$ cat config.mk
export PLATFORM = asap7
export DESIGN_NAME = odata_axis_framer
export DESIGN_NICKNAME = d
export VERILOG_FILES = /design/src/rtl/odata_framer_pkg.sv /design/src/rtl/framer_sfifo.sv /design/src/rtl/odata_axis_framer.sv
export SDC_FILE = /design/constraint.sdc
export NUM_CORES = 1
export LEC_CHECK = 0
export BUFFER_PORTS_ARGS = -buffer_cell BUFx2_ASAP7_75t_R
export CAP_MARGIN = 20
export CORE_MARGIN = 1
export CORE_UTILIZATION = 45
export CORNER = BC
export CTS_CLUSTER_SIZE = 25
export DETAILED_ROUTE_END_ITERATION = 6
export PLACE_DENSITY = 0.61
export SYNTH_ARGS = -nofsm -noshare
export SYNTH_HDL_FRONTEND = slang
export SYNTH_SLANG_ARGS = --single-unit
$ cat constraint.sdc
# times in ps, capacitances in fF
create_clock -name sys_clock -period 290 [get_ports sys_clock]
set_input_delay 58 -clock sys_clock [delete_from_list [all_inputs] [get_ports sys_clock]]
set_output_delay 58 -clock sys_clock [all_outputs]
set_load 3 [all_outputs]
$ cat src/rtl/odata_framer_pkg.sv
// odata_framer_pkg: shared types, constants and helpers for the odata AXIS framer
package odata_framer_pkg;

    typedef enum logic [1:0] {
        IDLE   = 2'd0,
        STREAM = 2'd1,
        PAD    = 2'd2
    } state_t;

    localparam int CNT_W = 16;

    function automatic int ptr_w(input int depth);
        return (depth > 1) ? $clog2(depth) : 1;
    endfunction

endpackage

$ cat src/rtl/framer_sfifo.sv
// framer_sfifo: synchronous first-word-fall-through FIFO, head word always on rd_data
module framer_sfifo
    import odata_framer_pkg::*;
#(
    parameter int DW         = 8,
    parameter int FIFO_DEPTH = 16,
    localparam int AW        = ptr_w(FIFO_DEPTH)
) (
    input  logic          sys_clock,
    input  logic          rst_n,
    input  logic          wr_en,
    input  logic [DW-1:0] wr_data,
    input  logic          rd_en,
    output logic [DW-1:0] rd_data,
    output logic          empty,
    output logic          full,
    output logic [AW:0]   count
);

    logic [DW-1:0] mem_q [FIFO_DEPTH];
    logic [AW-1:0] wr_ptr_q, wr_ptr_d, rd_ptr_q, rd_ptr_d;
    logic [AW:0]   count_q, count_d;
    logic          do_wr, do_rd;

    assign empty   = count_q == '0;
    assign full    = count_q == (AW+1)'(FIFO_DEPTH);
    assign count   = count_q;
    assign rd_data = mem_q[rd_ptr_q];
    assign do_wr   = wr_en && !full;
    assign do_rd   = rd_en && !empty;

    // Pointers wrap naturally because the depth is a power of two
    always_comb begin
        wr_ptr_d = wr_ptr_q + AW'(do_wr);
        rd_ptr_d = rd_ptr_q + AW'(do_rd);
        count_d  = count_q + (AW+1)'(do_wr) - (AW+1)'(do_rd);
    end

    // Pointer and occupancy registers
    always_ff @(posedge sys_clock or negedge rst_n) begin
        if (!rst_n) begin
            wr_ptr_q <= '0;
            rd_ptr_q <= '0;
            count_q  <= '0;
        end else begin
            wr_ptr_q <= wr_ptr_d;
            rd_ptr_q <= rd_ptr_d;
            count_q  <= count_d;
        end
    end

    // Storage array; contents are don't-care until written
    always_ff @(posedge sys_clock) begin
        if (do_wr) mem_q[wr_ptr_q] <= wr_data;
    end

endmodule

$ cat src/rtl/odata_axis_framer.sv
// odata_axis_framer: buffers a non-stallable word stream and emits fixed-length AXIS frames
module odata_axis_framer
    import odata_framer_pkg::*;
#(
    parameter int            DW         = 8,
    parameter int            FRAME_LEN  = 16,
    parameter int            FIFO_DEPTH = 16,
    parameter logic [DW-1:0] PAD_VALUE  = '0
) (
    input  logic             sys_clock,
    input  logic             rst_n,
    input  logic             enable,
    input  logic [DW-1:0]    in_data,
    input  logic             in_valid,
    output logic [DW-1:0]    m_tdata,
    output logic             m_tvalid,
    input  logic             m_tready,
    output logic             m_tlast,
    output logic [CNT_W-1:0] frame_cnt,
    output logic [CNT_W-1:0] drop_cnt,
    output logic             busy
);

    localparam int BW = $clog2(FRAME_LEN);
    localparam int AW = ptr_w(FIFO_DEPTH);

    state_t           state_q, state_d;
    logic [BW-1:0]    beat_q, beat_d;
    logic [CNT_W-1:0] frame_q, frame_d;
    logic [CNT_W-1:0] drop_q, drop_d;
    logic [DW-1:0]    fifo_rd_data;
    logic             fifo_empty, fifo_full;
    logic [AW:0]      unused_count;
    logic             in_ok, xfer, last_beat;

    assign in_ok     = in_valid && enable && state_q == STREAM;
    assign xfer      = m_tvalid && m_tready;
    assign last_beat = beat_q == BW'(FRAME_LEN - 1);
    assign frame_cnt = frame_q;
    assign drop_cnt  = drop_q;

    framer_sfifo #(
        .DW         (DW),
        .FIFO_DEPTH (FIFO_DEPTH)
    ) u_fifo (
        .sys_clock (sys_clock),
        .rst_n     (rst_n),
        .wr_en     (in_ok && !fifo_full),
        .wr_data   (in_data),
        .rd_en     (xfer && state_q == STREAM),
        .rd_data   (fifo_rd_data),
        .empty     (fifo_empty),
        .full      (fifo_full),
        .count     (unused_count)
    );

    // Output mux: FIFO head while streaming, constant pad word while padding, zero otherwise
    always_comb begin
        m_tvalid = (state_q == STREAM && !fifo_empty) || state_q == PAD;
        m_tdata  = state_q == PAD ? PAD_VALUE : ((state_q == STREAM && !fifo_empty) ? fifo_rd_data : '0);
        m_tlast  = last_beat && m_tvalid;
        busy     = state_q != IDLE;
    end

    // Next state: drain the FIFO after enable falls, then pad out any partial frame
    always_comb begin
        state_d = state_q;
        case (state_q)
            IDLE:    if (enable) state_d = STREAM;
            STREAM:  if (!enable && fifo_empty) state_d = (beat_q == '0) ? IDLE : PAD;
            PAD:     if (xfer && last_beat) state_d = IDLE;
            default: state_d = IDLE;
        endcase
    end

    // Beat position, completed-frame count and saturating drop count
    always_comb begin
        beat_d  = xfer ? (last_beat ? '0 : beat_q + BW'(1)) : beat_q;
        frame_d = frame_q + CNT_W'(xfer && last_beat);
        drop_d  = (in_ok && fifo_full && drop_q != '1) ? drop_q + CNT_W'(1) : drop_q;
    end

    // Control registers
    always_ff @(posedge sys_clock or negedge rst_n) begin
        if (!rst_n) begin
            state_q <= IDLE;
            beat_q  <= '0;
            frame_q <= '0;
            drop_q  <= '0;
        end else begin
            state_q <= state_d;
            beat_q  <= beat_d;
            frame_q <= frame_d;
            drop_q  <= drop_d;
        end
    end

endmodule

# Word-level counts from Yosys, hierarchy flattened
# Memories as Yosys holds them, arrays and structs flattened.
# Cells that the tools add are included.
# op_classes
add_sub_neg	7
n_mul	0
div_mod_pow	0
order_cmp	0
n_eq_ne	8
shifts	0
muxes	10
bitwise	0
reduce_logical	22
# ops
operator	count
$add 16x1->16	1
$add 16x1->16 const B	1
$mux 8	2
$ne 16x16->1 const B	1
$logic_and 1x1->1	13
$add 4x1->4	2
$mux 2	4
$pmux 2 s3	1
$add 5x1->5	1
$eq 5x5->1 const B	1
$logic_not 5->1	1
$sub 5x1->5	1
$add 4x1->4 const B	1
$eq 4x4->1 const B	1
$logic_not 4->1	1
$mux 4	1
$ne 2x1->1 const B	2
$logic_not 1->1	3
$reduce_and 3->1	1
$eq 2x1->1 const B	1
$eq 2x2->1 const B	1
$logic_not 2->1	1
$mux 1	2
$ne 2x2->1 const B	1
2 further kinds	2
# totals
ff_bits	51
latchBits	0
ramBits	128
romBits	0
inputBits	13
output_inout_bits	43
elab_cells	55
memories	1
# mem_list
memory	depth	width	rd	rd_ports_with_merged_regs	wr	line	source
u_fifo.mem_q	16	8	1	0	1	framer_sfifo.sv:20	logic [DW-1:0] mem_q [FIFO_DEPTH];

# Longest topological paths before layout
# Gate-level depths: netlist of run 1.
# depth
ltp_word	8
depth_mapped	11
depth_no_buf	10

# Cells and area by module
# A second synthesis of run 1 with hierarchy kept.
# unflattened
hier_cells	1021
area_unflattened_um2	129.631
# modules_own_cells
module	instances	cells_each	area_per_inst_um2	seq_area_each_um2
framer_sfifo	1	823	100.135	42.253
odata_axis_framer	1	198	29.495	14.405

# Worst setup path before layout of run 1
# No wires, ideal clock.
# synth_timing
kind	reg-to-reg
startpoint	register u_fifo.count_q[1], in the netlist u_fifo.count[1]
endpoint	register u_fifo.count_q[4], in the netlist u_fifo.count[4]
setup_ps	14.7
arrival_time_ps	257.9
t_required_ps	275.3
setup_slack_ps	17.4
stages_incl_launch_ff	11
n_path_buf	0
synth_period_minus_slack_ps	272.6
cell_sequence	DFFASRHQNx1 AND5x1 NOR3x1 NAND2x1 XNOR2x2 NOR2x1 FAx1 OR3x1 INVx1 AO21x1 XNOR2x2
# synth_via
elab_chain_len	8
elab_cells_between_ends	13
classes_between	add/sub (2); eq/ne (1); reduce/logical (10)
# synth_lines
item	line	source
start, declared	framer_sfifo.sv:22	logic [AW:0] count_q, count_d;
start signal, assigned	framer_sfifo.sv:48	count_q <= count_d;
branches (longest 7 deep; another with $add 5x1->5)	-	
$sub 5x1->5 *	framer_sfifo.sv:36	count_d = count_q + (AW+1)'(do_wr) - (AW+1)'(do_rd);
via u_fifo.count_d[4]	framer_sfifo.sv:22	
# Mark *: on every way through the listed nets, which the timed path passes.
# A chain may end at the register's enable or synchronous reset.

# Worst setup path in the final report of run 1
# layout_timing
startpoint	register u_fifo.rd_ptr_q[2]
endpoint	output m_tdata[4]
# layout_via
elab_chain_len	3
# layout_lines
item	line	source
start, declared	framer_sfifo.sv:21	logic [AW-1:0] wr_ptr_q, wr_ptr_d, rd_ptr_q, rd_ptr_d;
start signal, assigned	framer_sfifo.sv:47	rd_ptr_q <= rd_ptr_d;
$mem_v2 16x8	-	
$mux 8 (2 in series)	odata_axis_framer.sv:60	m_tdata = state_q == PAD ? PAD_VALUE : ((state_q == STREAM && !fifo_empty) ? fifo_rd_data : '0);
end, declared	odata_axis_framer.sv:15	output logic [DW-1:0] m_tdata,
# No other way between the ends.

==> impl_results.md, run 1 <==
- Outcome: finished with violations
- Failing checks: setup timing
- Dominant synthesized flop cell: DFFHQNx1
- Max FO, Critical Path: 16
- Die Ht: 18.7 µm
- Most common cell after layout, fill and taps aside: NAND2x1
- Clock Power Share: 17.9%
- Critical-path cell list: BUFx3 > BUFx6f > NAND2x1 > OA211x2 > OA33x2 > AND3x1 > BUFx2
- Std cell rows: between 60 and 70
- Adder-cell share of the synthesized area: 0.162%
- Static Leak: 86.3 nW
- Clock latency on the worst-skew pair: 65 ps
- Drt wl/cell: slightly below 2 µm
- Starting density of the core: 45.9%
- Tot Pwr: between 4 and 5 mW
- Synth warn: 1
- Crit path time final: 307 ps
- Die width: 18.7 µm
- Ratio of cells with drive above 1 in the final layout: approximately two fifths
- Starting DRC count in detailed routing: 242
- Largest stage delay on the critical path: 44 ps
- Xor/xnor share of the synthesized area: 4.46%
- Final Hold Viols: 0
- Routability congestion estimate: 0.537
- Max Buffers Root-to-Sink: 2
- Post-synth top area share: 29.6%
- Simple-Gate Fraction of Synth Area: roughly 22%
- Hold Crit Start: enable
- M4 Wirelength: 133 µm
- CTS tree: built
- Gr ovfl total: 0
- GRT Overall Usage: under 10%
- Max VDD drop: 11.1 mV
- Power share of the sequential group: 38.1%
- Sw Pwr: approximately 1.7 mW
- Syn Std Cell Area: roughly 130 µm²
- Clk root buf: BUFx4
- Rel. slew slack: about 45%
- DP Wirelength: 1520 µm
- Final Cycle Share: 106%
- Worst Setup SP: u_fifo.rd_ptr_q[2]
- Mapped Avg Cell Area: around 0.14 µm²
- Yosys reg bits: 179
- Largest family of logic cells by synthesized area: simple AND/OR/NAND/NOR gates
- Vias in the first global route: ~7.3k
- Worst-Margin Slew: ~180 ps
- Register area share after synthesis: between 40 and 50%
- # nets final: a little over 1k
- Setup crit start kind: flip-flop
- Synth area leader: DFFHQNx1
- R2R Path Start: u_fifo.count[1]
- Crit path DAT: around 250 ps
- Vias: 8164
- Pwr dens: 34000 mW/mm²
- Distinct cells, synth: 33
- Comb pwr share: 44.0%
- Most frequent cells in the layout: 202 x NAND2x1, 134 x OA21x2, 128 x DFFHQNx1
- Clock sinks: 179
- First-pass GRT wire length: about 3600 µm
- CP Class: flip-flop to output pin
- Compound-Gate Fraction of Synth Area: 20.3%
- Core area: approximately 270 µm²
- Req. time, crit path: ~230 ps
- DR WL M3: 998 µm
- CTS buffer count: 17
- TritonRoute pass-1 iters: 4
- # IOs: between 50 and 60
- Async set-reset flop share out of synthesis: 28.5%
- Max frequency: 3.25 GHz
- WL final: ~2200 µm
- Min Hold Slack: 8.72 ps
- Vias per inst: between 7 and 8
- Synth-to-Final Area Change: 12.2%
- Worst-path clk slew: around 14 ps
- Routed Antenna Nets: 0
- Die area: 351 µm²
- Slowest-stage cell, CP: DFFASRHQNx1
- Setup violations, final: 8
- Sw frac: 34.8%
- Pin count of the biggest net entering global routing: 52
- DRC Markers: 0
- Internal cell power: between 3 and 4 mW
- Highest routed layer: M5
- Nature of the critical path endpoint: output pin
- # hold bufs at CTS: 0
- IO buf count: 55
- Top cells by area, synth: DFFHQNx1 30%, DFFASRHQNx1 15%, NAND2x1 14%
- H-tree depth: 4
- M2 Wirelength: 1050 µm
- Cells after synthesis: 932
- Ant diodes: 0
- Number of max-cap violations: 0
- Final Max Tran Viols: 0
- RSZ-0062 raised after global routing: true
- HP Class: input pin to flip-flop
- Worst-case setup margin in the final layout: -17.3 ps
- Final Skew: between 4 and 5 ps
==> final timing paths <==
path,to,slack (ps),cells after the start
setup / recovery,m_tdata[4],-17,7
hold / removal,state_q[0],9,2
setup reg to reg,u_fifo.count[4],23,10
hold reg to reg,drop_cnt[15],40,1
max in group asynchronous,u_fifo.count[0],224,1
min in group asynchronous,frame_cnt[4],21,1
==> Yosys cell counts (2+ instances only) <==
library cell  instances
OAI21x1               9
XNOR2x2              28
OR2x2                11
DFFASRHQNx1          51
DFFHQNx1            128
AND5x1                2
NAND2x1             202
AO21x1                7
NOR2x1                5
OA33x2               16
BUFx3                 8
AND2x2                9
INVx1               109
OR5x1                11
AND4x1                3
AND3x1               11
OA21x2              134
NOR3x1                6
AOI21x1               3
XOR2x2                6
OR4x1                24
BUFx2                61
OR3x1                15
OA211x2              64
==> registers in the layout, summed over array words and instances, names as in the netlist <==
name / flops
u_fifo.wr_ptr_q: 4
beat_q: 4
u_fifo.mem_q: 128
frame_cnt: 16
state_q: 2
u_fifo.count: 5
u_fifo.rd_ptr_q: 4
drop_cnt: 16
==> power by group through the flow <==
stage	Sequential (mW)	Clock [mW]	Combinational, mW
finish	1.83	0.861	2.12
detailed placement	1.87	0	2.09
floorplan	1.84	0	1.79
global placement	1.88	0	2.08
CTS	1.83	0.871	2.12
global route	1.86	0.899	2.22
==> layer usage <==
metal,global-route usage (%),vias up
M1,-,3233
M4,1.93,52
M6,0,0
M3,14.4,326
M7,0,-
M2,21.1,4553
M5,1.82,0
==> final cells by class <==
type	count	area, µm²
clock buffer	18	3.81
clock inverter	14	3.11
fill	1441	133
inverter	109	4.77
multi-input combinational	573	59.4
sequential	179	56.7
tap	122	3.56
tie	51	2.23
timing repair buffer	93	7.95
==> what timing repair did <==
item / 4_1_cts / 5_1_grt
hold endpoints to repair: 0 / 0
gates resized for setup: 4 / 2
setup buffers: 2 / 0
setup endpoints to repair: 8 / 8
==> cell families after synthesis <==
kind of cell / count (synthesis)
simple gates: 303
compound gates: 234
buf+inv: 179
flops: 179
xor+xnor: 35
fa+ha+maj: 1
other cells: 1
==> through the flow <==
stage                     cells  setup slack [ps]  instance area [µm²]  util (%)  setup TNS, ps
after global routing       1159             -25.5                  141      51.5           -198
after detailed placement   1125              26.1                  134      48.8              0
after global placement     1125              27.2                  134      48.8              0
final                      1159             -17.3                  141      51.5           -125
after floorplan             982              17.4                  128         -              0
after CTS                  1159             -15.8                  141      51.4           -118
==> critical path, delay by kind of cell, from the launching register on <==
kind	cells	cell delay, ps
buffers and inverters	3	57
AOI/OAI and AO/OA	2	53
DFF	1	44
and+or+nand+nor	2	23
No activity file was read; power rests on OpenSTA's default activity.
==> run 2, diff against run 1 <==
Settings changed: CELL_PAD_IN_SITES_DETAIL_PLACEMENT set to 1, CELL_PAD_IN_SITES_GLOBAL_PLACEMENT set to 2, CORE_UTILIZATION 45 to 41, PLACE_DENSITY 0.61 to 0.78.
==> run 2 against run 1 <==
Net effect: the flow still finishes with violations (setup timing); count of clock-buffer cells in the layout is 3 higher; design area is 1.2% higher; utilization is 4.1 points lower; non-clock buffer count is 5 higher; highest routed layer unchanged.
==> impl_results.md, run 2 (synthesized netlist as in run 1, its figures left out) <==
- Starting DRC count in detailed routing: 189 (-22%)
- Largest stage delay on the critical path: 46 ps (+2 ps)
- First-pass GRT wire length: 4070 µm (+12%)
- Max frequency: 3.19 GHz (-2.0%)
- Max Buffers Root-to-Sink: 2 (unchanged)
- Final Cycle Share: 108% (+2.2 points)
- Drt wl/cell: 2.23 µm (+16%)
- Most common cell after layout, fill and taps aside: NAND2x1
- Number of max-cap violations: 0 (unchanged)
- Setup violations, final: 8 (unchanged)
- Fillers: 1880 (+30%)
- IO buf count: 55 (unchanged)
- Most frequent cells in the layout: 202 x NAND2x1, 134 x OA21x2, 128 x DFFHQNx1
- DRC Markers: 0 (unchanged)
- Die width: 19.5 µm (+4.3%)
- Core area: 302 µm² (+10%)
- H-tree depth: 4 (unchanged)
- Max FFs per register: 128 (unchanged)
- HP Class: input pin to flip-flop
- Final Max Tran Viols: 0 (unchanged)
- R2R Path Start: u_fifo.count[3]
- Critical path depth in cells: 7 (unchanged)
- # hold bufs at CTS: 0 (unchanged)
- Worst-case setup margin in the final layout: -23.7 ps (-6.37 ps)
- Vias per inst: 7.13 (+1.2%)
- R2R setup slack: 24 ps (about the same)
- Final Hold Viols: 0 (unchanged)
- Pre-CTS WS: 27.2 ps (+1.05 ps)
- CTS tree: built
- Clock latency on the worst-skew pair: 66 ps (about the same)
- CP Class: flip-flop to output pin
- Tot Pwr: 5.01 mW (+4.3%)
- TritonRoute pass-1 iters: 4 (unchanged)
- Min Hold Slack: 8.30 ps (-0.415 ps)
- Failing checks: setup timing
- Static Leak: 88.6 nW (+2.7%)
- Placed instance area: 134 µm² (-0.20%)
- Crit path DAT: 256 ps (+6 ps)
- Std cell rows: 64 (+4.9%)
- Pwr dens: 35000 mW/mm² (+3.0%)
- Setup crit start kind: flip-flop
- Nature of the critical path endpoint: output pin
- Die Ht: 19.5 µm (+4.3%)
- Pin count of the biggest net entering global routing: 52 (unchanged)
- Delay-heaviest family, CP: buffers and inverters
- CP most frequent cell: BUFx3
- CTS buffer count: 17 (unchanged)
- Ratio of cells with drive above 1 in the final layout: 38.5% (+0.30 points)
- Ant diodes: 0 (unchanged)
- Finished Cell Area: 143 µm² (+1.2%)
- Final Util: 47.3% (-4.1 points)
- WP buf/inv: 3 (unchanged)
- RR Endpoint: u_fifo.count[4]
- # nets final: 1043 (+0.48%)
- Slowest-stage cell, CP: DFFASRHQNx1
- Worst-Margin Slew: 181 ps (+5.11 ps)
- Vias in the first global route: 7724 (+5.7%)
- Worst Setup SP: u_fifo.rd_ptr_q[2]
- GRT Overall Usage: 8.35% (+0.37 points)
- Vias: 8337 (+2.1%)
- # IOs: 56 (unchanged)
- Worst-path clk slew: 15 ps (about the same)
- Die area: 382 µm² (+8.7%)
- Starting density of the core: 41.7% (-4.2 points)
- Routed Antenna Nets: 0 (unchanged)
- Reg with most FFs: u_fifo.mem_q
- WL final: 2610 µm (+17%)
- Routability congestion estimate: 0.547 (+1.9%)
- Gr ovfl total: 0 (unchanged)
- Worst R2R Path Depth: 10 (unchanged)
- Crit path time final: 314 ps (+6.37 ps)
- Critical-path cell list: BUFx3 > BUFx16f > NAND2x1 > OA211x2 > OA33x2 > AND3x1 > BUFx3
- Rel. slew slack: 43.3% (-1.6 points)
- DP Wirelength: 1610 µm (+5.6%)
- Crit path capture: m_tdata[0]
- Synth-to-Final Area Change: 13.5%
- Outcome: finished with violations
- Clock sinks: 179 (unchanged)
- Max VDD drop: 8.13 mV (-27%)
- Final Skew: 5.33 ps (+0.350 ps)
- Max FO, Critical Path: 17 (+1)
- Req. time, crit path: 232 ps (about the same)
- Clk root buf: BUFx4
- RSZ-0062 raised after global routing: true
-- run 2: changes by cell type in the layout (fill, tap and decap cells not counted), sizes merged --
cell	delta
CKINVDC	-3
BUF	+8
-- run 2: report_power, final --
group,leakage (nW),switching [mW],internal [mW]
registers,23.2,0.310,1.52
logic,60.0,0.995,1.30
clock network,5.41,0.408,0.479
total,88.6,1.71,3.30
-- run 2: repair_timing --
item,CTS,global route
gates resized for setup,17,3
cloned,8,1
setup buffers,3,1
setup endpoints to repair,8,8
pin swaps,7,6
hold endpoints to repair,0,0
-- run 2: layout make-up --
type                       count  area (µm²)  share of cell area (%)
clock buffer                  21        4.55                    3.18
clock inverter                11        2.00                    1.40
inverter                     109        4.77                    3.33
multi-input combinational    573        59.4                    41.5
sequential                   179        56.7                    39.6
tap                          128        3.73                    2.61
tie                           51        2.23                    1.56
timing repair buffer          98        9.84                    6.88
-- run 2: worst min path at each step --
stage / from / endpoint / slack (ps) / cells after the start
after floorplan: drop_cnt[15] / drop_cnt[15] / 38 / 1
after global placement: drop_cnt[15] / drop_cnt[15] / 39 / 1
after detailed placement: drop_cnt[15] / drop_cnt[15] / 40 / 1
after CTS: enable / state_q[0] / 7 / 2
after global routing: enable / state_q[0] / 5 / 2
final: enable / state_q[0] / 8 / 2
-- run 2: routing by layer --
layer	GRT usage [%]	routed length (µm)	vias up
M7	0	0	-
M6	0	0	0
M5	1.71	49	0
M4	2.12	148	58
M3	15.9	1210	272
M2	21.1	1200	4763
M1	-	-	3244
-- run 2: through the flow --
stage               setup TNS, ps  std cells
floorplan                       0        982
global placement                0       1126
detailed placement              0       1126
CTS                          -154       1169
global route                 -251       1170
finish                       -169       1170
==> run 3, diff against run 2 <==
Settings changed: PLACE_DENSITY 0.78 to 0.79, SYNTH_HIERARCHICAL set to 1, SYNTH_MINIMUM_KEEP_SIZE set to 0.
==> run 3 against run 2 <==
Net effect: largest power group unchanged; global-route usage increased by 1.1 points; routed wire length increased by 15%; highest routed layer unchanged; combinational power increased by 14%; clock power increased by 1%; count of clock-buffer cells in the layout increased by 3; via count increased by 11%; flip-flop and latch count unchanged; critical path type unchanged; design area increased by 4.9%; clock skew decreased by 0.32 ps; setup slack got worse by 11 ps; synthesized cell count increased by 9.5%; the flow still finishes with violations (setup timing).
==> impl_results.md, run 3 <==
- Outcome: finished with violations
- Failing checks: setup timing
- Worst R2R Path Depth: 14 (+4)
- Xor/xnor share of the synthesized area: 4.65% (+0.18 points)
- CTS buffer count: 17 (unchanged)
- Min Hold Slack: 8.75 ps (+0.446 ps)
- Register area share after synthesis: 43.7% (-1.2 points)
- Clock sinks: 179 (unchanged)
- Most used standard cell by instance count after synthesis: INVx1
- HP Class: input pin to async pin
- Max Buffers Root-to-Sink: 2 (unchanged)
- Post-synth top area share: 28.8% (-0.81 points)
- Core area: 311 µm² (+2.8%)
- TritonRoute pass-1 iters: 4 (unchanged)
- Tot Pwr: 5.33 mW (+6.3%)
- Adder-cell share of the synthesized area: 0.157% (-0.0044 points)
- Ant diodes: 0 (unchanged)
- R2R Path Start: u_fifo/count[3]
- Dominant synthesized flop cell: DFFHQNx1
- Slowest-stage cell, CP: DFFASRHQNx1
- RSZ-0062 raised after global routing: true
- Reg with most FFs: u_fifo/mem_q
- Worst-Margin Slew: 107 ps (-74.0 ps)
- Mapped Avg Cell Area: 0.127 µm² (-6.2%)
- # nets final: 1144 (+9.7%)
- H-tree depth: 4 (unchanged)
- Final Util: 48.3% (+0.97 points)
- Nature of the critical path endpoint: output pin
- Routability congestion estimate: 0.552 (+0.95%)
- Critical-path cell list: BUFx6f > BUFx12f > BUFx16f > OA211x2 > OR4x1 > AND3x1 > AND2x2 > BUFx6f
- CP Class: flip-flop to output pin
- IO buf count: 55 (unchanged)
- Finished Layout Cells: 1273 (+8.8%)
- Gr ovfl total: 0 (unchanged)
- Ratio of cells with drive above 1 in the final layout: 26.5% (-12 points)
- WP buf/inv: 4 (+1)
- Yosys reg bits: 179 (unchanged)
- Synth-to-Final Area Change: 15.9%
- Routed Antenna Nets: 0 (unchanged)
- Starting DRC count in detailed routing: 215 (+14%)
- Vias: 9281 (+11%)
- Most common cell after layout, fill and taps aside: INVx1
- Die width: 19.8 µm (+1.3%)
- Die Ht: 19.8 µm (+1.3%)
- Rel. slew slack: 66.5% (+23 points)
- Clk root buf: BUFx4
- First-pass GRT wire length: 4640 µm (+14%)
- Simple-Gate Fraction of Synth Area: 22.2% (+0.025 points)
- DRC Markers: 0 (unchanged)
- DP Wirelength: 1890 µm (+17%)
- Synth area leader: DFFHQNx1
- Pre-CTS WS: 14.4 ps (-12.8 ps)
- Setup crit start kind: flip-flop
- Distinct cells, synth: 35 (+6.1%)
- GRT Overall Usage: 9.46% (+1.1 points)
- CP most frequent cell: BUFx6f
- Max frequency: 3.08 GHz (-3.4%)
- Final Max Tran Viols: 0 (unchanged)
- Most frequent cells in the layout: 167 x INVx1, 136 x AO21x1, 128 x DFFHQNx1
- Largest family of logic cells by synthesized area: simple AND/OR/NAND/NOR gates
- Async set-reset flop share out of synthesis: 28.5% (unchanged)
- Syn Std Cell Area: 130 µm² (+2.8%)
- Max FO, Critical Path: 8 (-9)
- Number of max-cap violations: 0 (unchanged)
- Final Cycle Share: 112% (+3.8 points)
- Compound-Gate Fraction of Synth Area: 19.5% (-0.81 points)
- Cells after synthesis: 1021 (+9.5%)
- Clock latency on the worst-skew pair: 65 ps (about the same)
- Max VDD drop: 8.83 mV (+8.6%)
- Largest stage delay on the critical path: 43 ps (-3 ps)
- CTS tree: built
- Most instantiated cells after synthesis: 173 x INVx1, 136 x AO21x1, 128 x DFFHQNx1
- Final Skew: 5.02 ps (-0.318 ps)
- Dpl cells: 1219 (+8.3%)
- Worst-path clk slew: 14 ps (about the same)
- Static Leak: 91.3 nW (+3.0%)
- Max FFs per register: 128 (unchanged)
- Vias in the first global route: 8623 (+12%)
- # IOs: 56 (unchanged)
- WL final: 3010 µm (+15%)
- R2R setup slack: 4 ps (-20 ps)
- Std cell rows: 65 (+1.6%)
- Vias per inst: 7.29 (+2.3%)
- Drt wl/cell: 2.37 µm (+6.0%)
- Synth warn: 33 (+32)
- Starting density of the core: 41.7% (about the same)
- RR Endpoint: u_fifo/count[4]
- Pin count of the biggest net entering global routing: 40 (-23%)
- Pwr dens: 35500 mW/mm² (+1.3%)
- Final Hold Viols: 0 (unchanged)
- Crit path time final: 325 ps (+11.1 ps)
- Fillers: 2055 (+9.3%)
- Top cells by area, synth: DFFHQNx1 29%, DFFASRHQNx1 15%, AO21x1 9.2%
- Worst-case setup margin in the final layout: -34.8 ps (-11.1 ps)
- Delay-heaviest family, CP: buffers and inverters
- Setup violations, final: 8 (unchanged)
- Die area: 391 µm² (+2.5%)
- Crit path DAT: 267 ps (+11 ps)
- Req. time, crit path: 232 ps (about the same)
[run 3: area by class of cell]
type                    instances  area, µm²  share of cell area (%)
clock inverters                 8      0.714                   0.476
well taps                     130       3.79                    2.52
inverters                     174       7.76                    5.16
tie cells                      51       2.23                    1.49
clock buffers                  24       5.18                    3.45
repair buffers                106       12.7                    8.46
flip-flops and latches        179       56.7                    37.7
multi-input cells             601       61.2                    40.7
[run 3: kinds of logic (layout without fill, tap and decap cells)]
logic type,Yosys count,in the layout
AO/OA/AOI/OAI,246,246
AND/OR/NAND/NOR,317,317
other,2,51
buffers and inverters,239,312
flip-flops,179,179
XOR/XNOR,37,37
adder cells (fa/ha/maj),1,1
[run 3: per-stage QoR]
step | instance area (µm²) | TNS, ps
final | 150 | -256
after global routing | 150 | -340
after CTS | 149 | -254
after detailed placement | 138 | 0
after global placement | 138 | 0
after floorplan | 133 | -1123
[run 3: metal layers]
layer	up-vias	wire length, µm	global-route usage (%)
M1	3569	-	-
M2	5318	1330	23.4
M3	349	1440	18.5
M4	45	207	2.75
M5	0	43	1.58
M6	0	0	0
M7	-	0	0
[run 3: power by group]
part	switching, mW	internal [mW]
Sequential	0.257	1.58
Combinational	1.22	1.39
Clock	0.374	0.521
[run 3: worst max-delay path by stage]
| stage | startpoint | endpoint | slack [ps] | cells after the start |
|---|---|---|---|---|
| 2_1_floorplan | u_fifo/count[1] | u_fifo/mem_q[1][7] | -21 | 14 |
| 3_3_place_gp | u_fifo/rd_ptr_q[0] | m_tdata[7] | 15 | 6 |
| 3_5_place_dp | u_fifo/rd_ptr_q[0] | m_tdata[7] | 14 | 6 |
| 4_1_cts | u_fifo/rd_ptr_q[0] | m_tdata[1] | -33 | 8 |
| 5_1_grt | u_fifo/rd_ptr_q[0] | m_tdata[1] | -43 | 8 |
| 6_report | u_fifo/rd_ptr_q[0] | m_tdata[3] | -35 | 8 |
[run 3: timing repair]
item | CTS | global route
hold endpoints to repair | 13 | 0
setup buffers | 9 | 3
pin swaps | 16 | 12
gates cloned | 10 | 1
hold buffers | 1 | 0
resized for setup | 36 | 10
endpoints found under the setup margin | 10 | 26
[run 3: worst register-to-register path: stages (launching register included)]
cell         delay [ps]
DFFASRHQNx1          43
BUFx3                16
BUFx3                12
AND4x2               14
NAND2x1              16
INVx3                 7
INVx2                 6
AND5x2               34
BUFx3                22
NAND2x2               8
AOI21x1              11
FAx1                 22
OR4x1                30
OA21x2               14
XNOR2x2              20
